## src/rtl/updown_counter_mod.sv

```systemverilog
// Up/down counter with programmable modulus, per-cycle step, wrap/saturate modes,
// synchronous clear and load, and overflow/underflow pulse plus sticky reporting.
module updown_counter_mod #(
    parameter int WIDTH   = 8,
    parameter int MAX_VAL = 2**WIDTH - 1,
    parameter int STEP_W  = 4
) (
    input  logic              clk,
    input  logic              rst_n,
    input  logic              clr,
    input  logic              load_n,
    input  logic [WIDTH-1:0]  data_load,
    input  logic              ce,
    input  logic              up_down,
    input  logic [STEP_W-1:0] step,
    input  logic              sat_mode,
    input  logic              sticky_clr,
    output logic [WIDTH-1:0]  count_out,
    output logic              max_count,
    output logic              zero,
    output logic              wrap_pulse,
    output logic              ovf_sticky,
    output logic              unf_sticky
);

    if (MAX_VAL < 1 || MAX_VAL > 2**WIDTH - 1) begin : g_bad_max_val
        $fatal(1, "updown_counter_mod: MAX_VAL out of range 1..2**WIDTH-1");
    end
    if (2**STEP_W - 1 > MAX_VAL + 1) begin : g_bad_step_w
        $fatal(1, "updown_counter_mod: STEP_W too wide for the modulus");
    end

    // One extra bit so sums and wrap corrections are never truncated before the range compare.
    localparam logic [WIDTH:0]   MAX_EXT = (WIDTH+1)'(MAX_VAL);
    localparam logic [WIDTH:0]   MOD_EXT = (WIDTH+1)'(MAX_VAL + 1);
    localparam logic [WIDTH-1:0] MAX_W   = WIDTH'(MAX_VAL);

    logic [WIDTH-1:0] count_q, count_d;
    logic             wrap_q, wrap_d;
    logic             ovf_sticky_q, ovf_sticky_d;
    logic             unf_sticky_q, unf_sticky_d;
    logic             ovf, unf;

    logic [WIDTH:0] count_ext, step_ext, data_ext, sum_ext;
    assign count_ext = {1'b0, count_q};
    assign step_ext  = (WIDTH+1)'(step);
    assign data_ext  = {1'b0, data_load};
    assign sum_ext   = count_ext + step_ext;

    always_comb begin
        // NOTE: every always_comb output gets a default first so no path can infer a latch.
        count_d = count_q;
        ovf     = 1'b0;
        unf     = 1'b0;
        if (clr) begin
            count_d = '0;
        end else if (!load_n) begin
            count_d = (data_ext > MAX_EXT) ? MAX_W : data_load;
        end else if (ce && step != '0) begin
            if (up_down) begin
                if (sum_ext <= MAX_EXT) begin
                    count_d = sum_ext[WIDTH-1:0];
                end else begin
                    ovf     = 1'b1;
                    count_d = sat_mode ? MAX_W : WIDTH'(sum_ext - MOD_EXT);
                end
            end else begin
                if (step_ext <= count_ext) begin
                    count_d = WIDTH'(count_ext - step_ext);
                end else begin
                    unf     = 1'b1;
                    count_d = sat_mode ? '0 : WIDTH'(count_ext + (MOD_EXT - step_ext));
                end
            end
        end
        wrap_d       = ovf | unf;
        // A new event beats a same-cycle clear of the sticky flags.
        ovf_sticky_d = (ovf_sticky_q & ~sticky_clr) | ovf;
        unf_sticky_d = (unf_sticky_q & ~sticky_clr) | unf;
    end

    always_ff @(posedge clk or negedge rst_n) begin
        // NOTE: sequential state uses non-blocking assignments so every flop samples pre-edge values.
        if (!rst_n) begin
            count_q      <= '0;
            wrap_q       <= 1'b0;
            ovf_sticky_q <= 1'b0;
            unf_sticky_q <= 1'b0;
        end else begin
            count_q      <= count_d;
            wrap_q       <= wrap_d;
            ovf_sticky_q <= ovf_sticky_d;
            unf_sticky_q <= unf_sticky_d;
        end
    end

    assign count_out  = count_q;
    assign max_count  = (count_q == MAX_W);
    assign zero       = (count_q == '0);
    assign wrap_pulse = wrap_q;
    assign ovf_sticky = ovf_sticky_q;
    assign unf_sticky = unf_sticky_q;

endmodule

```

## config.mk

```make
export PLATFORM = asap7
export DESIGN_NAME = updown_counter_mod
export DESIGN_NICKNAME = d
export VERILOG_FILES = /design/src/rtl/updown_counter_mod.sv
export SDC_FILE = /design/constraint.sdc
export NUM_CORES = 1
export LEC_CHECK = 0
export BUFFER_PORTS_ARGS = -buffer_cell BUFx2_ASAP7_75t_R
export CAP_MARGIN = 30
export CORE_ASPECT_RATIO = 0.75
export CORE_MARGIN = 2
export CORE_UTILIZATION = 50
export CORNER = TC
export DETAILED_ROUTE_END_ITERATION = 10
export HOLD_SLACK_MARGIN = 12.0
export PLACE_DENSITY = 0.74
export SLEW_MARGIN = 20
export SYNTH_ARGS = -nofsm -noshare
export SYNTH_HDL_FRONTEND = slang
export SYNTH_SLANG_ARGS = --single-unit
```

## constraint.sdc

```tcl
# times in ps, capacitances in fF
create_clock -name clk -period 444 [get_ports clk]
set_input_delay 88.8 -clock clk [delete_from_list [all_inputs] [get_ports clk]]
set_output_delay 88.8 -clock clk [all_outputs]
set_load 1 [all_outputs]
```

==> out/summary.txt, run 1 <==
status - completed
most frequent cells in the layout - 36 x BUFx2, 22 x INVx1, 12 x AO21x1
syn_area_per_cell - 0.1229 sq um
CTS Hold Bufs - 0
kind of critical path - flip-flop to primary output
Die W - 10.53 um
total power - 99.77 uW
Chip Height - 8.895 um
largest net degree at the start of global routing - 12
Worst slew margin - 62.83%
Post-CTS Resized - 0
Root Buffer - BUFx2
routability cong. - 0.4988
Layout Utilization - 66.68%
Die ar. - 93.64 sq um
Antenna Cells - 0
R2R depth - 9
FP Rows - 17
post-synthesis sequential area ratio - 26.09%
routed len/inst - 1.961 um
drt pass-1 iters - 4
Ports - 33
max frequency - 2634 MHz
first-pass GRT wire length - 644 um
Max Slew Vio Count - 0
Yosys warnings - 1
dpl ws - 69.11 ps
count of final hold-check violations - 0
ys async rst share - 100.0%
Crit path largest cell delay - 95 ps
Max VDD drop - 1162 uV
fraction of layout cells with a size suffix above 1 - 42.69%
H-tree depth - 1
commonest non-fill, non-tap cell in the layout - BUFx2
Worst-path clk slew - 21 ps
final setup violation count - 0
Critical Path RT - 355 ps
Critical Path Start Type - flip-flop
period utilization - 85.51%
total track usage - 5.360%
grt total ovfl - 0
drt total wl - 402 um
Least-Margin Pin Slew - 118.9 ps
vias in the first global route - 1,300
Synth Cell Area - 15.98 sq um
synth-to-layout area growth - 23.08%
CTS tree - done
Max Cap Viol - 0
core area - 29.50 sq um
TritonCTS Sinks - 11
Vias/cell - 6.844
Buffers on Ports - 32
Crit. End Element - primary output
HP Class - input port to asynchronous set/reset pin
critical path arrival - 291 ps
FF+latch count, synth - 11
post-route minimum period - 379.7 ps
RSZ-0062 raised after global routing - false
setup ws final - 64.33 ps
iteration-0 DRC count of the detailed router - 25
total CTS buffers - 3
dpl hpwl - 328.5 um
ys flop type - DFFASRHQNx1
Yosys cell types - 32
RR Endpoint - count_out[3]
Vias - 1,403
CP Cell Sequence - OR3x1 > OR2x2 > OR5x1 > INVx1 > BUFx2
postcts setup bufs - 0
leak pwr - 0.01338 uW
slowest CP cell - DFFASRHQNx1
Worst R2R Start - count_out[0]
Starting Density - 54.18%
clock buffer depth - 2
Setup TNS - 0 ps
PD cells - 5073 mW/mm^2
Crit Path Max Fanout - 10
r2r setup slk - 81 ps
post-route ant nets - 0
NumNets Final - 196
Synth Instances - 130
Remaining DRCs - 0
design area - 19.67 sq um
clk_skew - 3.219 ps
Clock Latency Late Sink - 42 ps
dpl cell area - 19.38 sq um
-- cells by family after synthesis --
kind of cell / after synthesis / share of synthesized area, %
flops: 11 / 26.09
fa+ha+maj: 6 / 6.752
simple gates: 32 / 19.16
compound gates: 45 / 32.03
buf+inv: 28 / 8.668
xor+xnor: 7 / 7.026
other cells: 1 / 0.2737
-- how the worst max path moves through the flow --
stage / start / end / slack, ps / depth (start not counted)
floorplan: count_out[0] / count_out[3] / 102 / 9
global placement: step[1] / count_out[3] / 75 / 9
detailed placement: step[1] / count_out[3] / 69 / 9
CTS: count_out[4] / max_count / 65 / 5
global route: count_out[4] / max_count / 56 / 5
finish: count_out[4] / max_count / 64 / 5
-- power breakdown --
part,internal (uW),switching [uW]
clock,9.13,10.5
combinational,27.0,23.9
sequential,23.4,5.90
total,59.5,40.3
-- cell type report --
type	count	area, sq um
tie	11	0.4811
tap	34	0.9914
multi-input combinational	90	10.38
sequential	11	4.170
fill	175	9.827
clock buffer	4	0.2916
timing repair buffer	32	2.333
inverter	23	1.021
-- critical path, delay by kind of cell, from the launching register on --
family        cells  cell delay (ps)
flops             1               95
simple gates      3              124
buf+inv           2               29
-- through the flow --
stage	hold WS, ps	cells
floorplan	67.64	140
global placement	67.38	201
detailed placement	67.53	201
CTS	43.95	205
global route	42.86	205
finish	43.93	205
-- per-layer routing --
metal | track usage, % | wire length [um] | vias to the layer above
M7 | 0 | 0 | -
M6 | 0 | 0 | 0
M5 | 1.723 | 23 | 0
M4 | 2.496 | 54 | 24
M3 | 10.79 | 191 | 123
M2 | 11.03 | 133 | 740
M1 | - | - | 516
-- flip-flops by register name (all words and copies together), names as in the netlist --
signal	count
wrap_pulse	1
unf_sticky	1
count_out	8
ovf_sticky	1
-- cells in the mapped netlist (all sizes together), types with 4 or more instances --
cell       count  share of area (%)
AO21          17                9.8
NOR2           6                3.6
BUF            5                2.3
AO32           9                6.6
XNOR2          6                6.0
OA21           7                4.5
OR2            4                2.2
AND2           4                2.9
INV           23                6.4
FA             4                5.1
DFFASRHQN     11                 26
NAND2          8                4.4
(Power assumes the default switching activity.)
==> inputs of run 2 (changes only) <==
CORE_UTILIZATION = 29   (was 50)
PLACE_DENSITY = 0.47   (was 0.74)
SETUP_SLACK_MARGIN = 10.0   (was unset)
==> run 2 against run 1 <==
Compared with the run above: combinational power rose by 1%; power is 1.1% higher; non-clock buffer count grew 1; global-route usage fell by 1.1 points; first-iteration DRC count increased by 80%; maximum frequency increased by 0.16%; critical path type unchanged; critical endpoint unchanged; largest cell class unchanged.
==> out/summary.txt, run 2 (synthesis results as in run 1) <==
Layout Utilization - 38.19% (-28 points)
drt total wl - 456 um (+13%)
most frequent cells in the layout - 36 x BUFx2, 22 x INVx1, 12 x AO21x1
Max VDD drop - 1233 uV (+6.1%)
Least-Margin Pin Slew - 91.57 ps (-27.38 ps)
synth-to-layout area growth - 25.82%
Worst-path clk slew - 25 ps (+4 ps)
total CTS buffers - 3 (unchanged)
Vias - 1,379 (-1.7%)
fraction of layout cells with a size suffix above 1 - 43.02% (+0.33 points)
dpl hpwl - 359.4 um (+9.4%)
HP Class - input port to asynchronous set/reset pin
postcts setup bufs - 0 (unchanged)
clk_skew - 3.792 ps (+0.5726 ps)
routability cong. - 0.5221 (+4.7%)
critical path arrival - 290 ps (about the same)
count of final hold-check violations - 0 (unchanged)
post-route ant nets - 0 (unchanged)
setup ws final - 64.94 ps (+0.6120 ps)
kind of critical path - flip-flop to primary output
Root Buffer - BUFx2
grt total ovfl - 0 (unchanged)
Critical Path RT - 355 ps (about the same)
total track usage - 4.237% (-1.1 points)
dpl ws - 65.68 ps (-3.425 ps)
clock buffer depth - 2 (unchanged)
core area - 52.65 sq um (+78%)
NumNets Final - 197 (+0.51%)
Vias/cell - 6.326 (-7.6%)
register area - 4.170 sq um (unchanged)
CTS Hold Bufs - 0 (unchanged)
max frequency - 2638 MHz (+0.16%)
commonest non-fill, non-tap cell in the layout - BUFx2
Chip Height - 10.43 um (+17%)
drt pass-1 iters - 4 (unchanged)
Die ar. - 131.1 sq um (+40%)
first-pass GRT wire length - 710 um (+10%)
CTS tree - done
RSZ-0062 raised after global routing - false
Die W - 12.57 um (+19%)
Crit Path Max Fanout - 10 (unchanged)
total power - 100.8 uW (+1.1%)
iteration-0 DRC count of the detailed router - 45 (+80%)
largest net degree at the start of global routing - 12 (unchanged)
Max Slew Vio Count - 0 (unchanged)
routed len/inst - 2.092 um (+6.7%)
PD cells - 5015 mW/mm^2 (-1.1%)
Setup TNS - 0 ps (unchanged)
final setup violation count - 0 (unchanged)
post-route minimum period - 379.1 ps (-0.6120 ps)
period utilization - 85.37% (-0.14 points)
Clock Latency Late Sink - 42 ps (about the same)
Largest register FFs - 8 (unchanged)
area of the multi-input gates - 10.38 sq um (unchanged)
Fillers - 303 (+73%)
vias in the first global route - 1,334 (+2.6%)
status - completed
Max Cap Viol - 0 (unchanged)
H-tree depth - 1 (unchanged)
leak pwr - 0.01354 uW (+1.2%)
Worst slew margin - 71.39% (+8.6 points)
TritonCTS Sinks - 11 (unchanged)
Crit. End Element - primary output
Starting Density - 30.35% (-24 points)
Buffers on Ports - 32 (unchanged)
Post-CTS Resized - 0 (unchanged)
R2R depth - 9 (unchanged)
Antenna Cells - 0 (unchanged)
Ports - 33 (unchanged)
Critical Path Start Type - flip-flop
Remaining DRCs - 0 (unchanged)
FP Rows - 23 (+6)
-- run 2: per-stage QoR --
stage | hold WS (ps) | area [sq um] | std cells
6_report | 45.12 | 20.11 | 218
4_1_cts | 44.42 | 20.11 | 218
5_1_grt | 44.42 | 20.11 | 218
3_5_place_dp | 69.19 | 19.81 | 214
3_3_place_gp | 68.35 | 19.81 | 214
2_1_floorplan | 67.64 | 16.42 | 140
-- run 2: worst max-delay path: stages (launching register included) --
cell and delay [ps]:
DFFASRHQNx1 95, OR3x1 46, OR2x2 29, OR5x1 48, INVx1 10, BUFx2 19
-- run 2: report_power, final --
part	internal (uW)	switching [uW]
Combinational	27.1	24.3
Sequential	23.4	5.94
Clock	9.14	11.0
Total	59.6	41.2
-- run 2: worst paths after layout --
check / start / to / slack (ps)
worst max-delay path: count_out[4] / max_count / 65
worst min-delay path: rst_n / count_out[2] / 45
worst max register to register: count_out[0] / count_out[3] / 81
worst min register to register: unf_sticky / unf_sticky / 68
max in group asynchronous: rst_n / count_out[4] / 380
min in group clk: unf_sticky / unf_sticky / 68
-- run 2: area by class of cell --
type                       count  share of cell area (%)
sequential                    11                   20.74
tie                           11                   2.393
timing repair buffer          33                   12.04
clock buffer                   4                   1.450
tap                           46                   6.672
multi-input combinational     90                   51.63
inverter                      23                   5.076
-- run 2: routing by layer --
layer	track usage, %	up-vias	routed length, um
M7	0	-	0
M6	0	0	0
M5	1.456	0	24
M4	2.075	22	40
M3	7.547	88	196
M2	9.624	751	195
M1	-	518	-
==> inputs of run 3 (changes only) <==
PLACE_DENSITY = 0.53   (was 0.47)
clock period = 340 ps   (was 444 ps; I/O delays follow)
==> run 3 against run 2 <==
Compared with the run above: utilization increased by 1.7 points; power grew 35%; non-clock buffer count up 10; clock-buffer cell count did not move; first-iteration DRC count is 29% lower; register-to-register slack lost 64 ps; sequential power grew 19%; die area unchanged; critical path depth grew 5; cell count grew 4.6%; critical path type is now flip-flop to flip-flop.
==> out/summary.txt, run 3 (synthesis results as in run 1) <==
status - completed
r2r setup slk - 18 ps (-64 ps)
core area - 52.65 sq um (unchanged)
placed cell count - 222 (+3.7%)
R2R depth - 10 (+1)
Largest register FFs - 8 (unchanged)
Starting Density - 30.35% (unchanged)
Least-Margin Pin Slew - 73.11 ps (-18.45 ps)
Crit Path Max Fanout - 3 (-7)
CTS Hold Bufs - 0 (unchanged)
clock buffer depth - 2 (unchanged)
routed len/inst - 2.026 um (-3.1%)
postcts setup bufs - 0 (unchanged)
Critical Path Start Type - flip-flop
RR Endpoint - count_out[6]
Max Cap Viol - 0 (unchanged)
area of the multi-input gates - 10.40 sq um (+0.14%)
Remaining DRCs - 0 (unchanged)
PD cells - 6485 mW/mm^2 (+29%)
setup ws final - 17.68 ps (-47.26 ps)
register area - 4.170 sq um (unchanged)
drt total wl - 462 um (+1.3%)
Max VDD drop - 1711 uV (+39%)
Buffers on Ports - 32 (unchanged)
HP Class - input port to asynchronous set/reset pin
Setup TNS - 0 ps (unchanged)
vias in the first global route - 1,313 (-1.6%)
Layout Cells excl Fill - 228 (+4.6%)
max frequency - 3102 MHz
post-route minimum period - 322.3 ps
Max Slew Vio Count - 0 (unchanged)
most frequent cells in the layout - 36 x BUFx2, 21 x INVx1
TritonCTS Sinks - 11 (unchanged)
Critical Path RT - 378 ps (+22 ps)
NumNets Final - 207 (+5.1%)
total track usage - 4.262% (+0.025 points)
final hold slack - 24.58 ps (-20.55 ps)
Crit path largest cell delay - 66 ps (-29 ps)
Fillers - 297 (-2.0%)
first-pass GRT wire length - 721 um (+1.5%)
Post-CTS Resized - 0 (unchanged)
count of final hold-check violations - 0 (unchanged)
M4 routed WL - 66 um (+65%)
CP Cell Sequence - INVx2 > NAND2x1 > FAx1 > NOR2x1 > AO221x1 > BUFx3 > AOI211x1 > XNOR2x2 > OA22x2 > AO21x1
total CTS buffers - 3 (unchanged)
Clock Latency Late Sink - 41 ps (about the same)
critical path arrival - 360 ps (+70 ps)
slowest CP cell - DFFASRHQNx1
drt pass-1 iters - 2 (-2)
wl on M2 - 198 um (+1.5%)
Worst-path clk slew - 23 ps (-2 ps)
leak pwr - 0.01495 uW (+10%)
H-tree depth - 1 (unchanged)
routability cong. - 0.5258 (+0.71%)
total power - 136.2 uW (+35%)
largest net degree at the start of global routing - 12 (unchanged)
Ports - 33 (unchanged)
period utilization - 94.80%
iteration-0 DRC count of the detailed router - 32 (-29%)
grt total ovfl - 0 (unchanged)
fraction of layout cells with a size suffix above 1 - 47.25% (+4.2 points)
CTS tree - done
Worst R2R Start - count_out[0]
Crit. End Element - flip-flop
Antenna Cells - 0 (unchanged)
kind of critical path - flip-flop to flip-flop
WP buf/inv - 2 (unchanged)
Vias - 1,441 (+4.5%)
M3 Routed Length - 182 um (-7.1%)
dpl ws - 1.025 ps (-64.66 ps)
dpl hpwl - 367.4 um (+2.2%)
clk_skew - 3.569 ps (-0.2231 ps)
Chip Height - 10.43 um (unchanged)
Worst slew margin - 77.15% (+5.8 points)
synth-to-layout area growth - 31.48%
FP Rows - 23 (unchanged)
Vias/cell - 6.320 (about the same)
Die W - 12.57 um (unchanged)
Root Buffer - BUFx2
commonest non-fill, non-tap cell in the layout - BUFx2
Die ar. - 131.1 sq um (unchanged)
DR top layer - M5
Crit path max-delay family - compound AO/OA/AOI/OAI gates
final setup violation count - 0 (unchanged)
post-route ant nets - 0 (unchanged)
RSZ-0062 raised after global routing - false
==> run 3: changes by cell type in the layout (fill, tap and decap cells not counted), sizes merged <==
| cell | delta |
|---|---|
| BUF | +10 |
==> run 3: how the worst max path moves through the flow <==
stage,startpoint,end,slack (ps),cells after the start
after detailed placement,step[0],count_out[3],1,9
after CTS,count_out[0],count_out[3],11,9
after global placement,step[0],count_out[3],9,9
final,count_out[0],count_out[6],18,10
after floorplan,count_out[0],count_out[3],5,9
after global routing,count_out[0],count_out[6],8,10
==> run 3: cell type report <==
| type | count | share of cell area, % |
|---|---|---|
| well taps | 46 | 6.384 |
| clock buffers | 4 | 1.388 |
| flip-flops and latches | 11 | 19.85 |
| inverters | 23 | 4.927 |
| tie cells | 11 | 2.290 |
| multi-input cells | 90 | 49.48 |
| repair buffers | 43 | 15.68 |
==> run 3: layer usage <==
layer	vias up	GRT usage [%]
M1	538	-
M2	786	10.61
M3	101	6.808
M4	16	2.579
M5	0	0.8984
M6	0	0
M7	-	0
==> run 3: per-stage QoR <==
step | cell area [sq um] | utilization [%]
2_1_floorplan | 16.45 | -
3_3_place_gp | 20.54 | 39.02
3_5_place_dp | 20.54 | 39.02
4_1_cts | 20.83 | 39.57
5_1_grt | 21.01 | 39.91
6_report | 21.01 | 39.91
==> run 3: where the power goes <==
group          total, uW  internal, uW  switching (uW)
registers           35.0          30.5            4.44
clock network       25.3          11.9            13.3
logic               76.0          39.9            36.1
total                136          82.3            53.9
